Note: the PDK is modified. The flow below ran on ASAP7 with modified .lib files, in which the cells' delays, pin capacitances and power were randomly rescaled. The results are therefore not those of the original ASAP7. The other PDK files (.lef, .gds, wire RC) are unchanged.

**config.mk**
```make
export PLATFORM = asap7
export DESIGN_NAME = dlfloat_operand_loader
export DESIGN_NICKNAME = d
export VERILOG_FILES = /design/src/rtl/dlfloat_pkg.sv /design/src/rtl/dlfloat_pair_fifo.sv /design/src/rtl/dlfloat_operand_loader.sv
export SDC_FILE = /design/constraint.sdc
export NUM_CORES = 1
export LEC_CHECK = 0
export BUFFER_PORTS_ARGS = -buffer_cell BUFx2_ASAP7_75t_R
export CORE_UTILIZATION = 55
export CORNER = TC
export CTS_CLUSTER_SIZE = 40
export DETAILED_ROUTE_END_ITERATION = 10
export PLACE_DENSITY = 0.83
export SLEW_MARGIN = 20
export SYNTH_ARGS = -nofsm -noshare
export SYNTH_HDL_FRONTEND = slang
export SYNTH_HIERARCHICAL = 1
export SYNTH_MINIMUM_KEEP_SIZE = 0
export SYNTH_SLANG_ARGS = --single-unit
export TC_NLDM_LIB_FILES = /design/modified/asap7sc7p5t_AO_RVT_TT_nldm_211120.lib /design/modified/asap7sc7p5t_INVBUF_RVT_TT_nldm_220122.lib /design/modified/asap7sc7p5t_OA_RVT_TT_nldm_211120.lib /design/modified/asap7sc7p5t_SIMPLE_RVT_TT_nldm_211120.lib /design/modified/asap7sc7p5t_SEQ_RVT_TT_nldm_220123.lib
```
**constraint.sdc**
```tcl
# times in ps, capacitances in fF
create_clock -name clk -period 640 [get_ports clk]
set_input_delay 32 -clock clk [delete_from_list [all_inputs] [get_ports clk]]
set_output_delay 32 -clock clk [all_outputs]
set_load 3 [all_outputs]
```
**src/rtl/dlfloat_pkg.sv**
```systemverilog
// Shared DLFloat16 types and constants for the operand loader and pair FIFO.
package dlfloat_pkg;

  typedef logic [15:0] dlfloat16_t;

  localparam dlfloat16_t DLF_ZERO = 16'h0000;
  localparam dlfloat16_t DLF_NAN  = 16'hFFFF;

  typedef enum logic [1:0] {
    LO_A = 2'd0,
    HI_A = 2'd1,
    LO_B = 2'd2,
    HI_B = 2'd3
  } loader_state_t;

  // bit0: either operand is zero, bit1: either operand is the all-ones NaN code
  function automatic logic [1:0] dlf_pair_flags(input dlfloat16_t a, input dlfloat16_t b);
    return {(a == DLF_NAN) || (b == DLF_NAN), (a == DLF_ZERO) || (b == DLF_ZERO)};
  endfunction

endpackage

```
**src/rtl/dlfloat_pair_fifo.sv**
```systemverilog
// Circular FIFO holding assembled operand pairs; read data is forced to zero when empty.
module dlfloat_pair_fifo #(
  parameter int DEPTH = 4,
  parameter int WIDTH = 32
) (
  input  logic                       clk,
  input  logic                       rst_n,
  input  logic                       clear,
  input  logic                       push,
  input  logic [WIDTH-1:0]           wr_data,
  input  logic                       pop,
  output logic [WIDTH-1:0]           rd_data,
  output logic                       empty,
  output logic                       full,
  output logic [$clog2(DEPTH):0]     level
);

  localparam int AW = $clog2(DEPTH);
  localparam int LW = AW + 1;

  logic [WIDTH-1:0] mem [DEPTH];
  logic [AW-1:0]    wr_ptr;
  logic [AW-1:0]    rd_ptr;
  logic             do_push;
  logic             do_pop;

  assign empty   = (level == '0);
  assign full    = (level == LW'(DEPTH));
  assign do_push = push && !full;
  assign do_pop  = pop && !empty;
  assign rd_data = empty ? '0 : mem[rd_ptr];

  // DEPTH is a power of two, so pointer overflow is the modulo wrap
  always_ff @(posedge clk or negedge rst_n) begin
    if (!rst_n) begin
      wr_ptr <= '0;
      rd_ptr <= '0;
      level  <= '0;
    end else if (clear) begin
      wr_ptr <= '0;
      rd_ptr <= '0;
      level  <= '0;
    end else begin
      if (do_push) wr_ptr <= wr_ptr + 1'b1;
      if (do_pop)  rd_ptr <= rd_ptr + 1'b1;
      if (do_push && !do_pop)      level <= level + 1'b1;
      else if (do_pop && !do_push) level <= level - 1'b1;
    end
  end

  always_ff @(posedge clk) begin
    if (do_push && !clear) mem[wr_ptr] <= wr_data;
  end

endmodule

```
**src/rtl/dlfloat_operand_loader.sv**
```systemverilog
// Assembles a byte stream into DLFloat16 A/B pairs and queues them for the MAC.
// Optional class flags per pair are built when DLF_LOADER_SPECIAL_EN is defined.
//
// state | meaning
// LO_A  | waiting for A[7:0]
// HI_A  | waiting for A[15:8]
// LO_B  | waiting for B[7:0]
// HI_B  | waiting for B[15:8]; pushes the pair, stalls while FIFO full
module dlfloat_operand_loader
  import dlfloat_pkg::*;
#(
  parameter int DEPTH = 4
) (
  input  logic                     clk,
  input  logic                     rst_n,
  input  logic                     clear,
  input  logic [7:0]               in_byte,
  input  logic                     in_valid,
  output logic                     in_ready,
  output logic [15:0]              op_a,
  output logic [15:0]              op_b,
  output logic                     op_valid,
  input  logic                     op_ready,
  output logic [1:0]               op_special,
  output logic [$clog2(DEPTH):0]   fifo_level
);

`ifdef DLF_LOADER_SPECIAL_EN
  localparam int EW = 34;
`else
  localparam int EW = 32;
`endif

  loader_state_t state;
  dlfloat16_t    a_q;
  logic [7:0]    b_lo_q;
  dlfloat16_t    b_word;
  logic          accept;
  logic          push;
  logic          pop;
  logic          full;
  logic          empty;
  logic [EW-1:0] wr_data;
  logic [EW-1:0] rd_data;

  // full is a registered level, so a same-cycle pop cannot raise in_ready
  assign in_ready = !((state == HI_B) && full);
  assign accept   = in_valid && in_ready;
  assign push     = accept && (state == HI_B);
  assign op_valid = !empty;
  assign pop      = op_valid && op_ready;
  assign b_word   = {in_byte, b_lo_q};

  always_ff @(posedge clk or negedge rst_n) begin
    if (!rst_n) begin
      state  <= LO_A;
      a_q    <= '0;
      b_lo_q <= '0;
    end else if (clear) begin
      state <= LO_A;
    end else if (accept) begin
      case (state)
        LO_A: begin
          a_q[7:0] <= in_byte;
          state    <= HI_A;
        end
        HI_A: begin
          a_q[15:8] <= in_byte;
          state     <= LO_B;
        end
        LO_B: begin
          b_lo_q <= in_byte;
          state  <= HI_B;
        end
        default: state <= LO_A;
      endcase
    end
  end

`ifdef DLF_LOADER_SPECIAL_EN
  assign wr_data    = {dlf_pair_flags(a_q, b_word), b_word, a_q};
  assign op_special = rd_data[33:32];
`else
  assign wr_data    = {b_word, a_q};
  assign op_special = 2'b00;
`endif

  assign op_a = rd_data[15:0];
  assign op_b = rd_data[31:16];

  dlfloat_pair_fifo #(
    .DEPTH (DEPTH),
    .WIDTH (EW)
  ) u_fifo (
    .clk     (clk),
    .rst_n   (rst_n),
    .clear   (clear),
    .push    (push),
    .wr_data (wr_data),
    .pop     (pop),
    .rd_data (rd_data),
    .empty   (empty),
    .full    (full),
    .level   (fifo_level)
  );

endmodule
```
**asap7_excerpts/config.mk**
```make
# Excerpt of asap7/config.mk
# A value set with ?= is a default, which the design's own settings replace.
export DONT_USE_CELLS          = *x1p*_ASAP7* *xp*_ASAP7*
export DONT_USE_CELLS          += SDF* ICG*
export PLACE_DENSITY ?= 0.60
export MIN_ROUTING_LAYER       ?= M2
export MIN_CLK_ROUTING_LAYER   ?= M4
export MAX_ROUTING_LAYER       ?= M7
```
**asap7_excerpts/tech.lef**
```lef
# Excerpt of asap7/lef/asap7_tech_1x_201209.lef
LAYER M1
  TYPE ROUTING ;
  DIRECTION VERTICAL ;
  PITCH 0.036 ;
  WIDTH 0.018 ;
END M1
LAYER M2
  TYPE ROUTING ;
  DIRECTION HORIZONTAL ;
  WIDTH 0.018 ;
  PITCH 0.045 0.036 ;
END M2
LAYER M3
  TYPE ROUTING ;
  DIRECTION VERTICAL ;
  PITCH 0.036 ;
  WIDTH 0.018 ;
END M3
LAYER M4
  TYPE ROUTING ;
  DIRECTION HORIZONTAL ;
  PITCH 0.048 ;
  WIDTH 0.024 ;
END M4
LAYER M5
  TYPE ROUTING ;
  DIRECTION VERTICAL ;
  PITCH 0.048 ;
  WIDTH 0.024 ;
END M5
LAYER M6
  TYPE ROUTING ;
  DIRECTION HORIZONTAL ;
  PITCH 0.064 ;
  WIDTH 0.032 ;
END M6
LAYER M7
  TYPE ROUTING ;
  DIRECTION VERTICAL ;
  PITCH 0.064 ;
  WIDTH 0.032 ;
  TYPE ROUTING ;
  DIRECTION VERTICAL ;
END M7
# Excerpt of asap7/lef/asap7sc7p5t_28_R_1x_220121a.lef
SITE asap7sc7p5t
  CLASS CORE ;
  SIZE 0.054 BY 0.270 ;
END asap7sc7p5t
```
**asap7_excerpts/setRC.tcl**
```tcl
# Excerpt of asap7/setRC.tcl
# kohm/um and fF/um, for estimates until the routed wires are extracted.
set_layer_rc -layer M2 -resistance 4.62311E-02 -capacitance 1.84542E-01
set_layer_rc -layer M3 -resistance 3.63251E-02 -capacitance 1.53955E-01
set_layer_rc -layer M4 -resistance 2.03083E-02 -capacitance 1.89434E-01
set_layer_rc -layer M5 -resistance 1.93005E-02 -capacitance 1.71593E-01
set_layer_rc -layer M6 -resistance 1.18619E-02 -capacitance 1.76146E-01
set_layer_rc -layer M7 -resistance 1.25311E-02 -capacitance 1.47030E-01
set_wire_rc -signal -resistance 3.23151E-02 -capacitance 1.73323E-01
set_wire_rc -clock -resistance 5.13971E-02 -capacitance 1.44549E-01
```
**asap7_excerpts/modified/cells.lib**
```liberty
/* modified .lib: these are not the original PDK's values */
/* An excerpt, not the whole library; the values are the modified ones that the flow read. It holds,
   for a selection of cell families, the type with the most total area after synthesis of run 1.
   Some cells of the worst setup path after synthesis of run 1 are included. Delay tables are given
   for some arcs of that path, cut to the rows and columns near its slews and loads. Of an arc's
   conditions, only those that set its delay on the path are kept. Further tables are examples, with
   their first few index points only. All files have the units and conditions of the first.
   Everything else is left out. */
/* /design/modified/asap7sc7p5t_AO_RVT_TT_nldm_211120.lib (modified) */
library (asap7sc7p5t_AO_RVT_TT_nldm_211120) {
  delay_model : table_lookup;
  capacitive_load_unit (1,ff);
  leakage_power_unit : "1pW";
  time_unit : "1ps";
  voltage_unit : "1V";
  nom_voltage : 0.7;
  lu_table_template (delay_template_7x7_x1) {
    variable_1 : input_net_transition;
    variable_2 : total_output_net_capacitance;
  }
  power_lut_template (power_template_7x7_x1) {
    variable_1 : input_transition_time;
    variable_2 : total_output_net_capacitance;
  }
  cell (AO21x1_ASAP7_75t_R) {
    area : 0.08748;
    leakage_power () {
      value : 243.879;
    }
    pin (Y) {
      direction : output;
      function : "(A1 * A2) + (B)";
      timing () {
        related_pin : "A1";
        timing_sense : positive_unate;
        timing_type : combinational;
        cell_rise (delay_template_7x7_x1) {
          index_1 ("5, 10");
          index_2 ("0.72, 1.44");
          values ( \
            "11.9482, 14.2934", \
            "12.7422, 15.0862" \
          );
        }
      }
      internal_power () {
        related_pin : "B";
        when : "(!A1 * !A2)";
        rise_power (power_template_7x7_x1) {
          index_1 ("5, 10");
          index_2 ("0.72, 1.44");
          values ( \
            "0.113201, 0.117741", \
            "0.108541, 0.112825" \
          );
        }
      }
    }
    pin (A1) {
      direction : input;
      capacitance : 0.783995;
    }
    pin (A2) {
      direction : input;
      capacitance : 0.803728;
    }
    pin (B) {
      direction : input;
      capacitance : 0.804739;
    }
  }
}
/* /design/modified/asap7sc7p5t_INVBUF_RVT_TT_nldm_220122.lib (modified) */
library (asap7sc7p5t_INVBUF_RVT_TT_nldm_211120) {
  lu_table_template (delay_template_7x7_x1) {
    variable_1 : input_net_transition;
    variable_2 : total_output_net_capacitance;
  }
  cell (BUFx2_ASAP7_75t_R) {
    area : 0.0729;
    leakage_power () {
      value : 231.924;
    }
    pin (Y) {
      direction : output;
      function : "A";
      timing () {
        related_pin : "A";
        timing_sense : positive_unate;
        timing_type : combinational;
        cell_rise (delay_template_7x7_x1) {
          index_1 ("20, 40, 80");
          index_2 ("1.44, 2.88, 5.76, 11.52");
          values ( \
            "20.8752, 23.9841, 29.643, 40.4575", \
            "25.9714, 29.1776, 34.8955, 45.7563", \
            "32.877, 36.1787, 41.9381, 52.8572" \
          );
        }
      }
    }
    pin (A) {
      direction : input;
      capacitance : 0.550307;
    }
  }
  cell (INVx1_ASAP7_75t_R) {
    area : 0.04374;
    leakage_power () {
      value : 67.5296;
    }
    pin (Y) {
      direction : output;
      function : "!A";
      timing () {
        related_pin : "A";
        timing_sense : negative_unate;
        timing_type : combinational;
        cell_rise (delay_template_7x7_x1) {
          index_1 ("5, 10, 20");
          index_2 ("1.44, 2.88, 5.76");
          values ( \
            "9.64443, 15.264, 26.4361", \
            "11.3836, 16.9666, 28.1632", \
            "14.9632, 20.7413, 31.8084" \
          );
        }
      }
    }
    pin (A) {
      direction : input;
      capacitance : 0.77491;
    }
  }
}
/* /design/modified/asap7sc7p5t_OA_RVT_TT_nldm_211120.lib (modified) */
library (asap7sc7p5t_OA_RVT_TT_nldm_211120) {
  lu_table_template (delay_template_7x7_x1) {
    variable_1 : input_net_transition;
    variable_2 : total_output_net_capacitance;
  }
  power_lut_template (power_template_7x7_x1) {
    variable_1 : input_transition_time;
    variable_2 : total_output_net_capacitance;
  }
  cell (OA211x2_ASAP7_75t_R) {
    area : 0.11664;
    leakage_power () {
      value : 207.564;
    }
    pin (Y) {
      direction : output;
      function : "(A1 * B * C) + (A2 * B * C)";
      timing () {
        related_pin : "B";
        timing_sense : positive_unate;
        timing_type : combinational;
        when : "(A1 * !A2 * C)";
        cell_rise (delay_template_7x7_x1) {
          index_1 ("20, 40");
          index_2 ("1.44, 2.88");
          values ( \
            "27.1907, 30.8753", \
            "31.3949, 35.0116" \
          );
        }
      }
      internal_power () {
        related_pin : "C";
        when : "(!A1 * A2 * B)";
        rise_power (power_template_7x7_x1) {
          index_1 ("5, 10");
          index_2 ("1.44, 2.88");
          values ( \
            "0.22259, 0.229902", \
            "0.220259, 0.227735" \
          );
        }
      }
    }
    pin (A1) {
      direction : input;
      capacitance : 0.732138;
    }
    pin (A2) {
      direction : input;
      capacitance : 0.775362;
    }
    pin (B) {
      direction : input;
      capacitance : 0.590718;
    }
    pin (C) {
      direction : input;
      capacitance : 0.606681;
    }
  }
}
/* /design/modified/asap7sc7p5t_SIMPLE_RVT_TT_nldm_211120.lib (modified) */
library (asap7sc7p5t_SIMPLE_RVT_TT_nldm_211120) {
  lu_table_template (delay_template_7x7_x1) {
    variable_1 : input_net_transition;
    variable_2 : total_output_net_capacitance;
  }
  cell (AND3x1_ASAP7_75t_R) {
    area : 0.08748;
    leakage_power () {
      value : 193.459;
    }
    pin (Y) {
      direction : output;
      function : "(A * B * C)";
    }
    pin (A) {
      direction : input;
      capacitance : 0.772579;
    }
    pin (B) {
      direction : input;
      capacitance : 0.72445;
    }
    pin (C) {
      direction : input;
      capacitance : 0.7235;
    }
  }
  cell (AND4x2_ASAP7_75t_R) {
    area : 0.11664;
    pin (Y) {
      direction : output;
      function : "(A * B * C * D)";
      timing () {
        related_pin : "C";
        timing_sense : positive_unate;
        timing_type : combinational;
        cell_rise (delay_template_7x7_x1) {
          index_1 ("10, 20, 40, 80");
          index_2 ("2.88, 5.76, 11.52");
          values ( \
            "37.0675, 43.9768, 55.7094", \
            "38.7238, 45.6493, 57.3708", \
            "41.8815, 48.7518, 60.4951", \
            "47.246, 54.3374, 66.2174" \
          );
        }
      }
    }
    pin (A) {
      direction : input;
      capacitance : 0.778274;
    }
    pin (B) {
      direction : input;
      capacitance : 0.722013;
    }
    pin (C) {
      direction : input;
      capacitance : 0.718775;
    }
    pin (D) {
      direction : input;
      capacitance : 0.741219;
    }
  }
  cell (NAND2x1_ASAP7_75t_R) {
    area : 0.08748;
    leakage_power () {
      value : 106.746;
    }
    pin (Y) {
      direction : output;
      function : "(!A) + (!B)";
    }
    pin (A) {
      direction : input;
      capacitance : 1.41596;
    }
    pin (B) {
      direction : input;
      capacitance : 1.41617;
    }
  }
  cell (NAND2x2_ASAP7_75t_R) {
    area : 0.1458;
    pin (Y) {
      direction : output;
      function : "(!A) + (!B)";
      timing () {
        related_pin : "A";
        timing_sense : negative_unate;
        timing_type : combinational;
        cell_fall (delay_template_7x7_x1) {
          index_1 ("20, 40, 80");
          index_2 ("2.88, 5.76");
          values ( \
            "11.9916, 16.1252", \
            "14.8875, 19.7472", \
            "18.6758, 24.8932" \
          );
        }
      }
    }
    pin (A) {
      direction : input;
      capacitance : 2.74853;
    }
    pin (B) {
      direction : input;
      capacitance : 2.91651;
    }
  }
  cell (NOR2x1_ASAP7_75t_R) {
    area : 0.08748;
    leakage_power () {
      value : 100.117;
    }
    pin (Y) {
      direction : output;
      function : "(!A * !B)";
      timing () {
        related_pin : "B";
        timing_sense : negative_unate;
        timing_type : combinational;
        cell_fall (delay_template_7x7_x1) {
          index_1 ("20, 40, 80");
          index_2 ("0.72, 1.44");
          values ( \
            "15.654, 19.8777", \
            "20.4729, 26.2297", \
            "27.0525, 34.7871" \
          );
        }
      }
    }
    pin (A) {
      direction : input;
      capacitance : 1.23167;
    }
    pin (B) {
      direction : input;
      capacitance : 1.25113;
    }
  }
  cell (OR3x1_ASAP7_75t_R) {
    area : 0.08748;
    leakage_power () {
      value : 102.738;
    }
    pin (Y) {
      direction : output;
      function : "(A) + (B) + (C)";
      timing () {
        related_pin : "A";
        timing_sense : positive_unate;
        timing_type : combinational;
        cell_rise (delay_template_7x7_x1) {
          index_1 ("5, 10, 20");
          index_2 ("0.72, 1.44, 2.88");
          values ( \
            "11.442, 14.0739, 19.0754", \
            "12.8831, 15.51, 20.5194", \
            "15.3556, 17.9889, 23.0038" \
          );
        }
      }
    }
    pin (A) {
      direction : input;
      capacitance : 0.745301;
    }
    pin (B) {
      direction : input;
      capacitance : 0.696858;
    }
    pin (C) {
      direction : input;
      capacitance : 0.697218;
    }
  }
  cell (TIEHIx1_ASAP7_75t_R) {
    area : 0.04374;
    leakage_power () {
      value : 1.49062;
    }
    pin (H) {
      direction : output;
      function : "1";
    }
  }
  cell (XNOR2x2_ASAP7_75t_R) {
    area : 0.16038;
    leakage_power () {
      value : 465.978;
    }
    pin (Y) {
      direction : output;
      function : "(A * B) + (!A * !B)";
      timing () {
        related_pin : "A";
        timing_sense : positive_unate;
        timing_type : combinational;
        when : "B";
        cell_rise (delay_template_7x7_x1) {
          index_1 ("5, 10, 20");
          index_2 ("1.44, 2.88");
          values ( \
            "27.7067, 32.3826", \
            "29.1675, 33.8428", \
            "32.012, 36.6718" \
          );
        }
      }
    }
    pin (A) {
      direction : input;
      capacitance : 0.992108;
    }
    pin (B) {
      direction : input;
      capacitance : 0.959155;
    }
  }
}
/* /design/modified/asap7sc7p5t_SEQ_RVT_TT_nldm_220123.lib (modified) */
library (asap7sc7p5t_SEQ_RVT_TT_nldm_220123) {
  lu_table_template (delay_template_7x7) {
    variable_1 : input_net_transition;
    variable_2 : total_output_net_capacitance;
  }
  power_lut_template (passive_power_template_7x1) {
    variable_1 : input_transition_time;
  }
  cell (DFFASRHQNx1_ASAP7_75t_R) {
    area : 0.37908;
    pin (QN) {
      direction : output;
      function : "IQN";
      timing () {
        related_pin : "CLK";
        timing_sense : non_unate;
        timing_type : rising_edge;
        cell_fall (delay_template_7x7) {
          index_1 ("5, 10");
          index_2 ("1.44, 2.88, 5.76");
          values ( \
            "64.5276, 74.6099, 89.5163", \
            "66.4423, 76.5294, 91.4357" \
          );
        }
      }
    }
    pin (CLK) {
      direction : input;
      capacitance : 0.513818;
    }
    pin (D) {
      direction : input;
      capacitance : 0.623464;
    }
    pin (RESETN) {
      direction : input;
      capacitance : 0.821167;
    }
    pin (SETN) {
      direction : input;
      capacitance : 1.19819;
    }
    ff (IQN,IQNN) {
      clear : "!SETN";
      clocked_on : "CLK";
      next_state : "!D";
      preset : "!RESETN";
    }
  }
  cell (DFFHQNx1_ASAP7_75t_R) {
    area : 0.2916;
    leakage_power () {
      value : 447.987;
    }
    pin (QN) {
      direction : output;
      function : "IQN";
    }
    pin (CLK) {
      direction : input;
      capacitance : 0.526957;
      internal_power () {
        when : "(!D * !QN)";
        fall_power (passive_power_template_7x1) {
          index_1 ("5, 10, 20");
          values ( \
            "0.585314, 0.581813, 0.575796" \
          );
        }
      }
    }
    pin (D) {
      direction : input;
      capacitance : 0.620292;
    }
    ff (IQN,IQNN) {
      clocked_on : "CLK";
      next_state : "!D";
    }
  }
}
```
The following results are with the modified .lib, not the original.
; ---- Yosys cells after proc, flatten, opt, wreduce, memory -nomap -nowiden
; Memory sizes are Yosys's and may differ from the RTL's.
; Index checks and enable logic that the tools add are counted.
[word_totals]
reg_bits = 33
ramBits = 128
memories = 1
[op_classes]
add_sub_neg = 4
n_eq_ne = 4
mux = 13
n_bitwise = 1
reduce_logical = 24
[memory_table]
columns = name, words, width, rd, rd_clocked_by_memory_dff, write_ports, line_no
row1 = u_fifo.mem, 4, 32, 1, 0, 1, dlfloat_pair_fifo.sv:21  ; logic [WIDTH-1:0] mem [DEPTH];
[ops]
columns = op, n
row1 = 32-bit two-way mux, 1
row2 = 2-bit two-way mux, 6
row3 = 1-bit logical AND, 9
row4 = 3-bit two-way mux, 3
row5 = 3-bit AND reduction, 3
row6 = 1-bit zero test, 6
row7 = 2-bit one-hot mux with 3 select lines, 1
row8 = 2-bit nonzero test, 3
row9 = 2-bit by 1-bit adder with 2-bit output (second input constant), 2
row10 = 2-bit == test (second input constant), 2
row11 = 3-bit by 1-bit adder with 3-bit output (second input constant), 1
row12 = 3-bit == test (second input constant), 1
row13 = 3-bit zero test, 1
row14 = 3-bit nonzero test, 1
row15 = 3-bit by 1-bit subtractor with 3-bit output (second input constant), 1
row16 = 2-bit by 1-bit == test with 1-bit output (second input constant), 1
row17 = 2-bit zero test, 1
row18 = 1-bit two-way mux, 2
row19 = 1-bit NOT, 1

; ---- Longest topological paths before layout
; Gate-level depths: netlist of run 1.
[logic_depth]
word_depth = 11
mapped_depth = 11
depth_no_buf = 8

; ---- By module
; The synthesis of run 1 kept the hierarchy.
[by_module_without_submodules]
columns = module, instances, cells_per_inst, area_per_inst_um2, seq_area_each_um2
row1 = dlfloat_pair_fifo, 1, 731, 94.143, 39.978
row2 = dlfloat_operand_loader, 1, 133, 19.523, 9.856

; ---- Worst setup path before layout of run 1
; OpenSTA, ideal clock, no wires.
[synth_path]
kind = reg2reg
startpoint = register u_fifo.level[1]
endpoint = register u_fifo.wr_ptr[1]
setup_ps = 24.7
t_arrival_ps = 327.7
slack_ps = 287.7
path_stages_with_launch = 12
n_path_buf = 4
path_cell_list = DFFASRHQNx1 > BUFx12f > NAND2x2 > NOR2x1 > INVx1 > AND4x2 > BUFx2 > OA211x2 > BUFx3 > NAND2x2 > BUFx4f > NAND2x1
[synth_between]
elab_chain_cells = 7
elab_cells_between_ends = 8
classes_between = 1 x eq/ne / 7 x reduce/logical
[synth_lines]
columns = item, line_no
row1 = start: declaration, dlfloat_pair_fifo.sv:15  ; output logic [$clog2(DEPTH):0] level
row2 = start signal: assignment, dlfloat_pair_fifo.sv:46  ; if (do_push && !do_pop) level <= level + 1'b1;
row3 = start signal: assignment, dlfloat_pair_fifo.sv:47  ; else if (do_pop && !do_push) level <= level - 1'b1;
row4 = 3-bit == test, dlfloat_pair_fifo.sv:28  ; assign full = (level == LW'(DEPTH));
row5 = named net full, dlfloat_operand_loader.sv:41  ; logic full;
row6 = 1-bit logical AND, dlfloat_operand_loader.sv:47  ; assign in_ready = !((state == HI_B) && full);
row7 = 1-bit zero test, dlfloat_operand_loader.sv:47
row8 = 1-bit logical AND, dlfloat_operand_loader.sv:48  ; assign accept = in_valid && in_ready;
row9 = 1-bit logical AND, dlfloat_operand_loader.sv:49  ; assign push = accept && (state == HI_B);
row10 = named net push, dlfloat_operand_loader.sv:39  ; logic push;
row11 = 1-bit logical AND, dlfloat_pair_fifo.sv:29  ; assign do_push = push && !full;
row12 = 2-bit nonzero test (no line), --
row13 = end signal: assignment, dlfloat_pair_fifo.sv:44  ; if (do_push) wr_ptr <= wr_ptr + 1'b1;
row14 = end: declaration, dlfloat_pair_fifo.sv:22  ; logic [AW-1:0] wr_ptr;
; The timed path passes the listed nets, and every way through them passes these cells.
; A chain may end at the register's enable or synchronous reset.

; ---- Worst setup path after layout of run 1
[layout_path]
startpoint = register u_fifo.level[2]
endpoint = memory u_fifo.mem[0][1]
[layout_between]
elab_chain_cells = 9
elab_cells_between_ends = 10
classes_between = 1 x eq/ne / 2 x mux / 7 x reduce/logical
[layout_lines]
columns = item, line_no
row1 = 3-bit == test, dlfloat_pair_fifo.sv:28
row2 = named net full, dlfloat_operand_loader.sv:41
row3 = 1-bit logical AND, dlfloat_operand_loader.sv:47
row4 = 1-bit zero test, dlfloat_operand_loader.sv:47
row5 = 1-bit logical AND, dlfloat_operand_loader.sv:48
row6 = 1-bit logical AND, dlfloat_operand_loader.sv:49
row7 = named net push, dlfloat_operand_loader.sv:39
row8 = 1-bit logical AND, dlfloat_pair_fifo.sv:29
row9 = 1-bit logical AND, dlfloat_pair_fifo.sv:52  ; if (do_push && !clear) mem[wr_ptr] <= wr_data;
row10 = 1-bit two-way mux, dlfloat_pair_fifo.sv:52
row11 = 1-bit two-way mux (implied by the code), dlfloat_pair_fifo.sv:52
row12 = end: declaration, dlfloat_pair_fifo.sv:21
; The timed path passes the listed nets, and every way through them passes these cells.

; ---- The excerpt's cells in the synthesized netlist of run 1
[synth_cells_by_type]
columns = cell, n, area_um2
row1 = DFFHQNx1, 128, 37.325
row2 = DFFASRHQNx1, 33, 12.510
row3 = AO21x1, 100, 8.748
row4 = OA211x2, 67, 7.815
row5 = NAND2x1, 67, 5.861
row6 = INVx1, 98, 4.287
row7 = OR3x1, 38, 3.324
row8 = AND3x1, 35, 3.062
row9 = NOR2x1, 34, 2.974
row10 = BUFx2, 40, 2.916
row11 = XNOR2x2, 3, 0.481
row12 = NAND2x2, 2, 0.292
row13 = AND4x2, 1, 0.117
row14 = TIEHIx1, 2, 0.087
row15 = types not in the excerpt (21), 216, 23.867
row16 = total, 864, 113.666

; ---- Worst setup path after synthesis of run 1, arc by arc
; OpenSTA, ideal clock, no wires.
[synth_path_start]
kind = reg2reg
launch_clock_arrival_ps = 0.0
[synth_path_arcs]
columns = cell, pins, edge_in_out, in_slew_ps, load_cap_fF, cell_delay_ps
row1 = DFFASRHQNx1, CLK to QN, rise to fall, 0.0, 2.41, 69.4
row2 = BUFx12f, A to Y, fall to fall, 38.6, 9.54, 27.0
row3 = NAND2x2, A to Y, fall to rise, 11.2, 5.11, 18.4
row4 = NOR2x1, B to Y, rise to fall, 27.0, 0.77, 17.7
row5 = INVx1, A to Y, fall to rise, 17.3, 2.18, 16.9
row6 = AND4x2, C to Y, rise to rise, 22.6, 3.63, 40.9
row7 = BUFx2, A to Y, rise to rise, 24.0, 5.39, 30.0
row8 = OA211x2, B to Y, rise to rise, 25.8, 0.65, 26.4
row9 = BUFx3, A to Y, rise to rise, 9.8, 6.82, 23.6
row10 = NAND2x2, A to Y, rise to fall, 22.6, 5.51, 16.2
row11 = BUFx4f, A to Y, fall to fall, 22.6, 8.59, 27.6
row12 = NAND2x1, A to Y, fall to rise, 18.0, 0.62, 13.4
[synth_path_end]
t_arrival_ps = 327.7
required_ps = 615.3
slack_ps = 287.7

The following results are with the modified .lib, not the original.
==> results.cfg, run 1 <==
[final_layout]
mostFrequentLayoutCells = DFFHQNx1 (128), AO21x1 (100), INVx1 (98)
drive_gt1_share_pct = 31.46
final_nets = 925
diodes = 0
layout_commonest_cell = DFFHQNx1
area_growth_pct = 6.926
final_cell_count_no_fill = 1029

[sta]
grt_setup_unrepaired = false
hold_viol = 0
finClkSkew_ps = 5.198
fmax_mhz = 2058
period_needed_ps = 485.8
tightest_slew_ps = 235.2
final.setup.tns_ps = 0
setup_slack_ps = 154.2
finalSetupViolCount = 0
maxSlewHeadroom_pct = 26.51
whs_ps = 3.772
fin_crit_sh_pct = 75.91
slew_violations = 0

[min_path]
hp-class = input pin to asynchronous set/reset pin

[floorplanning]
die_w_um = 16.38
rows = 52
die_h_um = 16.38
design.die.area_um2 = 268.1
ioPinCount = 52
core-area_um2 = 200.9
start_util_pct = 56.58

[clock_network]
cts_tree = done
htreeDepth = 4
clk_latency_ps = 79
clkTransAtPathRegs_ps = 16
cts_resized = 0
numCtsBuffers = 17
cts.sinks = 161
clock_path_buffers = 2
clock-root-buffer = BUFx4

[pwr]
power.leakage_nw = 185.2
p_comb_share_pct = 17.1
power_switching_mw = 0.2189
swShare_pct = 27.08
p_seq_share_pct = 45.8
internal-power_mw = 0.5891
ir_drop_uv = 2194
power_density_nw_per_um2 = 6649
p_clk_share_pct = 37.2

[worst_setup_path]
cp_max_fo = 32
start_kind = flip-flop
cp_data_required_time_ps = 704
path_class = flip-flop to flip-flop
rr_worst_depth = 6
crit_arrival_ps = 550
end_kind = flip-flop

[yosys]
netlist_area_um2 = 113.7
synth_cells = 864
synth_top_area_share_pct = 32.84
yosysSeqAreaShare_pct = 43.84
synth_warnings = 33
ys_seq_elements = 161
synth.avg_cell_area_um2 = 0.1316
ys_types = 35
yosys.area.top_type = DFFHQNx1
synth_area_leaders = DFFHQNx1 (33%), DFFASRHQNx1 (11%), AO21x1 (7.7%)

[placement]
dp.cells = 976
dp_slack_ps = 160.4
port_buffers = 49
dpl.hpwl_mm = 1.301
place_congestion = 0.5408

[routing]
wl_mm = 2.032
ant_nets = 0
drt_pass1_iterations = 4
drc = 0
first_iter_violations = 179
vias = 7666
vias_per_cell = 7.450
wl_per_cell_um = 1.975

[grt]
grt_max_degree = 66
grt_pass1_vias = 6701
gr-total-overflow = 0
grt_use_total_pct = 9.408
grt_first_pass_wirelength_mm = 3.286

[flow_run]
maxCapViolCount = 0

[run_status]
status = finished clean
[registers in the layout (all words and copies together), names as in the netlist]
name and flops:
b_lo_q 8, a_q 16, u_fifo/wr_ptr 2, u_fifo/rd_ptr 2
u_fifo/level 3, u_fifo/mem 128, state 2
[timing repair]
action	in CTS	in global routing
hold endpoints to repair	75	0
hold buffers	19	0
setup buffers	0	0
[worst max-delay path, stage by stage, from the launching register on]
cell         delay [ps]
DFFASRHQNx1         132
NOR2x1               46
INVx1                27
AND4x2               54
OA21x2               75
AND2x2               87
AO21x1               26
[worst paths after layout]
check,start,end,slack [ps]
hold reg to reg,u_fifo/mem[1][17],u_fifo/mem[1][17],66
min in group clk,in_byte[3],u_fifo/mem[1][27],5
setup / recovery,u_fifo/level[2],u_fifo/mem[0][1],154
setup reg to reg,u_fifo/level[2],u_fifo/mem[0][1],154
hold / removal,rst_n,a_q[5],4
max in group asynchronous,rst_n,b_lo_q[6],598
[power by group through the flow]
stage	combinational (mW)	clock (mW)	sequential, mW
after global routing	0.144	0.310	0.371
final	0.138	0.300	0.370
after CTS	0.138	0.301	0.370
after floorplan	0.124	0	0.376
after detailed placement	0.135	0	0.379
after global placement	0.134	0	0.378
[layout make-up]
cell class / count / area, um2
Fill cell: 1018 / 79.37
Clock buffer: 26 / 4.724
Timing Repair Buffer: 81 / 6.386
Clock inverter: 6 / 0.4520
Multi-Input combinational cell: 512 / 50.88
Tap cell: 104 / 3.033
Inverter: 104 / 4.695
Tie cell: 35 / 1.531
Sequential cell: 161 / 49.83
[metrics by stage]
step | util, % | cell area, um2 | power, mW
global placement | 57.08 | 114.7 | 0.5116
global route | 60.49 | 121.5 | 0.8261
CTS | 60.35 | 121.2 | 0.8093
floorplan | - | 115.1 | 0.5004
finish | 60.49 | 121.5 | 0.8081
detailed placement | 57.08 | 114.7 | 0.5138
[synth_stat cells, drive strengths merged]
cell,count
AOI211,1
NAND2,69
OA21,69
DFFHQN,128
OR3,38
DFFASRHQN,33
AOI21,33
NOR3,3
AND4,2
NAND3,1
TIEHI,2
OAI21,2
AND2,7
AND3,35
TIELO,1
OA211,67
XNOR2,3
INV,104
AND5,24
AO21,120
NOR2,35
OR4,3
BUF,84
[cell families (layout without fill, tap and decap cells)]
kind of cell	count (synthesis)	count (layout)	share of synthesized area, %
buffers and inverters	188	217	11.28
XOR/XNOR	3	3	0.4233
AO/OA/AOI/OAI	292	292	26.31
flip-flops	161	161	43.84
other	3	35	0.1154
AND/OR/NAND/NOR	217	217	18.03
[layer usage]
metal / wire length [um] / share of wire (%) / track usage, %
M7: 0 / 0 / 0
M2: 778 / 38 / 23.15
M4: 232 / 11 / 2.288
M3: 982 / 48 / 18.32
M6: 0 / 0 / 0
M5: 39 / 1.9 / 2.283
(Power assumes the default switching activity.)
==> inputs of run 2 (changes only) <==
--- a/config.mk
+++ b/config.mk
@@ -5,6 +5,7 @@
 export SDC_FILE = /design/constraint.sdc
 export NUM_CORES = 1
 export LEC_CHECK = 0
+export ABC_AREA = 1
 export BUFFER_PORTS_ARGS = -buffer_cell BUFx2_ASAP7_75t_R
 export CORE_UTILIZATION = 55
 export CORNER = TC
==> constraint.sdc (replaced) <==
# times in ps, capacitances in fF
create_clock -name clk -period 470 [get_ports clk]
set_input_delay 23.5 -clock clk [delete_from_list [all_inputs] [get_ports clk]]
set_output_delay 23.5 -clock clk [all_outputs]
set_load 3 [all_outputs]
The following results are with the modified .lib, not the original.
==> results.cfg, run 2 <==
[yosys]
synth_area_leaders = DFFHQNx1 (31%), AO21x1 (15%), DFFASRHQNx1 (10%)
synth_cells = 901
synth-adder-area-share_pct = 0
yosysSeqAreaShare_pct = 41.00
yosys.area_share.simple_pct = 19.10
ys_types = 29
yosys.area.top_type = DFFHQNx1
synthArstFlopShare_pct = 20.50
synth_top_area_share_pct = 30.71
synthTopCellsByCount = AO21x1 (204), DFFHQNx1 (128), AOI21x1 (103)
synth-main-ff-cell = DFFHQNx1
yosysMostFrequentCell = AO21x1
netlist_area_um2 = 121.5
synth_warnings = 33
synth.avg_cell_area_um2 = 0.1349
synth_xor_area_share_pct = 0.1320
ys_seq_elements = 161
synth-compound-area-share_pct = 30.45
synth_comb_area_leader = compound AO/OA/AOI/OAI gates

[routing]
wl_mm = 2.320
first_iter_violations = 85
drt_pass1_iterations = 3
vias_per_cell = 7.202
ant_nets = 0
drc = 0
wl_per_cell_um = 2.109
vias = 7922

[clock_network]
postCtsSetupRepairBufs = 0
clock-root-buffer = BUFx4
cts.sinks = 161
clkTransAtPathRegs_ps = 15
cts_tree = done
numCtsBuffers = 17
htreeDepth = 4
cts_resized = 0
clock_path_buffers = 2
clk_latency_ps = 81

[min_path]
hp-class = input pin to flip-flop

[worst_setup_path]
path_class = flip-flop to output pin
cp_data_required_time_ps = 447
crit_arrival_ps = 389
cp_max_fo = 32
start_kind = flip-flop
end_kind = output pin

[final_layout]
fill_cells = 1091
area_growth_pct = 7.953
final_nets = 993
drive_gt1_share_pct = 27.92
diodes = 0
largest_register = u_fifo/mem
largest_reg_flops = 128
largestRegisters = u_fifo/mem x128, a_q x16, b_lo_q x8
final_cell_count_no_fill = 1100
mostFrequentLayoutCells = AO21x1 (204), DFFHQNx1 (128), AOI21x1 (103)
layout_commonest_cell = AO21x1

[floorplanning]
rows = 54
die_h_um = 16.87
ioPinCount = 52
core-area_um2 = 215.7
design.die.area_um2 = 284.4
start_util_pct = 56.34
die_w_um = 16.87

[grt]
grt_first_pass_wirelength_mm = 3.696
grt_pass1_vias = 7394
gr-total-overflow = 0
grt_use_total_pct = 10.13
grt_max_degree = 66

[placement]
dp_slack_ps = 75.91
dpl.hpwl_mm = 1.477
place_congestion = 0.5819
port_buffers = 49
dp.cells = 1041

[flow_run]
maxCapViolCount = 0

[sta]
whs_ps = 3.338
fmax_mhz = 2423
setup_slack_ps = 57.24
tightest_slew_ps = 216.0
period_needed_ps = 412.8
final.setup.tns_ps = 0
grt_setup_unrepaired = false
fin_crit_sh_pct = 87.82
hold_viol = 0
finalSetupViolCount = 0
finClkSkew_ps = 4.877
maxSlewHeadroom_pct = 32.49
slew_violations = 0

[run_status]
status = finished clean

[pwr]
power.leakage_nw = 213.0
ir_drop_uv = 4511
power_density_nw_per_um2 = 11610
[run 2: power by group]
| group | internal (mW) | switching (mW) | total, mW |
|---|---|---|---|
| Combinational | 0.248 | 0.382 | 0.630 |
| Clock | 0.205 | 0.167 | 0.372 |
| Sequential | 0.483 | 0.0382 | 0.521 |
[run 2: area by class of cell]
cell class	count	area, um2	share of cell area [%]
Inverter	82	3.732	2.845
Tap cell	108	3.149	2.400
Clock inverter	9	0.6561	0.5001
Timing Repair Buffer	100	8.034	6.123
Clock buffer	22	3.893	2.967
Tie cell	35	1.531	1.167
Multi-Input combinational cell	583	60.38	46.02
Sequential cell	161	49.83	37.98
[run 2: worst max-delay path, cell delays in order, from the launching register on]
cell,delay [ps]
DFFASRHQNx1,80
BUFx3,34
AND3x1,30
BUFx3,82
AOI21x1,22
BUFx2,29
[run 2: routing by layer]
metal  up-vias  global-route usage, %  routed length (um)
M7           -                      0                   0
M6           0                      0                   0
M5           0                  2.382                  45
M4          52                  2.701                 254
M3         475                  19.86                1145
M2        4324                  24.59                 874
M1        3071                      -                   -
[run 2: kinds of logic after synthesis]
logic type / count (synthesis)
other: 3
flip-flops: 161
AO/OA/AOI/OAI: 347
XOR/XNOR: 1
AND/OR/NAND/NOR: 235
buffers and inverters: 154
[run 2: path summary, 6_finish.rpt]
| kind | start | endpoint | slack [ps] | depth (start not counted) |
|---|---|---|---|---|
| min | clear | state[1] | 3 | 5 |
| max in group asynchronous | rst_n | a_q[9] | 423 | 4 |
| max | u_fifo/level[2] | op_a[15] | 57 | 5 |
| min reg2reg | u_fifo/mem[2][13] | u_fifo/mem[2][13] | 66 | 2 |
| max reg2reg | u_fifo/level[2] | u_fifo/mem[2][9] | 71 | 11 |
| min in group asynchronous | rst_n | u_fifo/rd_ptr[0] | 4 | 4 |
[run 2: stage by stage]
step,power (mW),util [%],area (um2)
2_1_floorplan,1.044,-,122.9
3_3_place_gp,1.154,57.77,124.6
3_5_place_dp,1.159,57.77,124.6
4_1_cts,1.525,60.82,131.2
5_1_grt,1.564,60.82,131.2
6_report,1.523,60.82,131.2
[run 2: what timing repair did]
item,in CTS,in global routing
setup endpoints to repair,0,0
endpoints found under the hold margin,95,0
hold buffers,28,0
==> inputs of run 3 (changes only) <==
--- a/config.mk
+++ b/config.mk
@@ -7,11 +7,13 @@
 export LEC_CHECK = 0
 export ABC_AREA = 1
 export BUFFER_PORTS_ARGS = -buffer_cell BUFx2_ASAP7_75t_R
-export CORE_UTILIZATION = 55
+export CELL_PAD_IN_SITES_DETAIL_PLACEMENT = 2
+export CELL_PAD_IN_SITES_GLOBAL_PLACEMENT = 2
+export CORE_UTILIZATION = 42
 export CORNER = TC
 export CTS_CLUSTER_SIZE = 40
 export DETAILED_ROUTE_END_ITERATION = 10
-export PLACE_DENSITY = 0.83
+export PLACE_DENSITY = 0.9
 export SLEW_MARGIN = 20
 export SYNTH_ARGS = -nofsm -noshare
 export SYNTH_HDL_FRONTEND = slang
The following results are with the modified .lib, not the original.
==> results.cfg, run 3 (synthesis gave the netlist of run 2 again) <==
[floorplanning]
die_h_um = 19.01
die_w_um = 19.01
design.die.area_um2 = 361.4
ioPinCount = 52
start_util_pct = 42.82
rows = 62
core-area_um2 = 283.8

[placement]
dp.cells = 1058
port_buffers = 49
dpl.hpwl_mm = 1.791
place_congestion = 0.5277

[pwr]
p_clk_share_pct = 30.6
finalPower_mw = 1.671
power_density_nw_per_um2 = 12490
p_seq_share_pct = 31.3
ir_drop_uv = 3653
power_switching_mw = 0.6122
swShare_pct = 36.63
power.leakage_nw = 218.6
internal-power_mw = 1.059
p_comb_share_pct = 38.2

[routing]
drt_pass1_iterations = 4
first_iter_violations = 105
vias = 8126
vias_per_cell = 7.242
ant_nets = 0
drc = 0
wl_mm = 2.937
wl_per_cell_um = 2.618

[worst_setup_path]
path_class = flip-flop to output pin
crit_top_cell = BUFx3
worst-path-buf-inv = 3
regToRegStartpoint = u_fifo/level[2]
cp_max_fo = 32
crit_arrival_ps = 386
critPathTopFamily = buffers and inverters
end_kind = output pin
start_kind = flip-flop
cp_data_required_time_ps = 447
max_stage_delay_ps = 84
worstPathCellList = BUFx3 > AND3x1 > BUFx3 > AOI21x1 > BUFx2
slowest_stage = BUFx3
crit_start = u_fifo/level[2]

[grt]
grt_first_pass_wirelength_mm = 4.524
grt_max_degree = 66
grt_pass1_vias = 8174
gr-total-overflow = 0
grt_use_total_pct = 10.00

[clock_network]
clkTransAtPathRegs_ps = 17
cts_hold_buf = 31
clk_latency_ps = 81
cts.sinks = 161
htreeDepth = 4
numCtsBuffers = 17
postCtsSetupRepairBufs = 0
clock-root-buffer = BUFx4
cts_tree = done
clock_path_buffers = 2
cts_resized = 0

[run_status]
status = finished clean

[sta]
hold_viol = 0
grt_setup_unrepaired = false
final.setup.tns_ps = 0
finClkSkew_ps = 6.148
tightest_slew_ps = 219.6
finalSetupViolCount = 0
fin_crit_sh_pct = 87.15
slew_violations = 0
maxSlewHeadroom_pct = 31.36
fmax_mhz = 2441
whs_ps = 6.741
period_needed_ps = 409.6

[final_layout]
layout_commonest_cell = AO21x1
largest_reg_flops = 128
fill_cells = 1723
utilization_pct = 47.16
mostFrequentLayoutCells = AO21x1 (204), DFFHQNx1 (128), AOI21x1 (103)
drive_gt1_share_pct = 28.36
largest_register = u_fifo/mem
largestRegisters = u_fifo/mem x128, a_q x16, b_lo_q x8
final_nets = 998
area_growth_pct = 10.14
final_cell_count_no_fill = 1122
multi_input_area_um2 = 60.38
diodes = 0
seqCellArea_um2 = 49.83

[min_path]
hp-class = input pin to flip-flop
hp-start = in_byte[5]

[flow_run]
maxCapViolCount = 0
run 3: cell count changes in the layout (fill, tap and decap cells not counted), moves of 2 or more:
cell,before,now
BUFx6f,8,4
BUFx24,0,5
BUFx2,79,81
BUFx4f,2,4
INVx4,2,4
BUFx3,16,20
INVx2,13,8
run 3: metal layers:
layer	wire, um	GRT usage [%]	part of all wire (%)
M4	188	1.887	6.4
M3	1543	21.76	53
M6	0	0	0
M2	1157	22.66	39
M5	48	2.018	1.6
M7	0	0	0
run 3: cell type report:
type | instances | area share (%)
Timing Repair Buffer | 105 | 6.154
Sequential cell | 161 | 37.23
Tap cell | 124 | 2.701
Tie cell | 35 | 1.144
Clock buffer | 26 | 4.498
Clock inverter | 6 | 0.3812
Multi-Input combinational cell | 583 | 45.10
Inverter | 82 | 2.788
run 3: final timing paths:
path                                           to  slack (ps)  cells after the start
min in group asynchronous         u_fifo/level[2]          11                      5
worst min-delay path                    b_lo_q[5]           7                      5
max in group asynchronous                 a_q[15]         399                      5
worst min register to register   u_fifo/mem[2][0]          68                      2
worst max register to register  u_fifo/mem[2][19]          62                     11
worst max-delay path                      op_b[5]          60                      5
run 3: metrics by stage:
step,worst slack (ps),instance area (um2)
6_report,60.39,133.9
5_1_grt,47.86,133.9
4_1_cts,61.53,133.8
3_5_place_dp,66.39,125.0
3_3_place_gp,74.76,125.0
2_1_floorplan,76.18,122.9
run 3: power groups by stage:
| stage | combinational [mW] | sequential [mW] | clock (mW) |
|---|---|---|---|
| 2_1_floorplan | 0.517 | 0.527 | 0 |
| 3_3_place_gp | 0.625 | 0.533 | 0 |
| 3_5_place_dp | 0.631 | 0.534 | 0 |
| 4_1_cts | 0.643 | 0.523 | 0.512 |
| 5_1_grt | 0.664 | 0.525 | 0.523 |
| 6_report | 0.638 | 0.523 | 0.511 |
run 3: worst register-to-register path: cells and delay by family (launching register included):
family                 cells  stage delay [ps]
and+or+nand+nor            6              182
buffers and inverters      3               88
DFF                        1               81
AOI/OAI and AO/OA          2               40
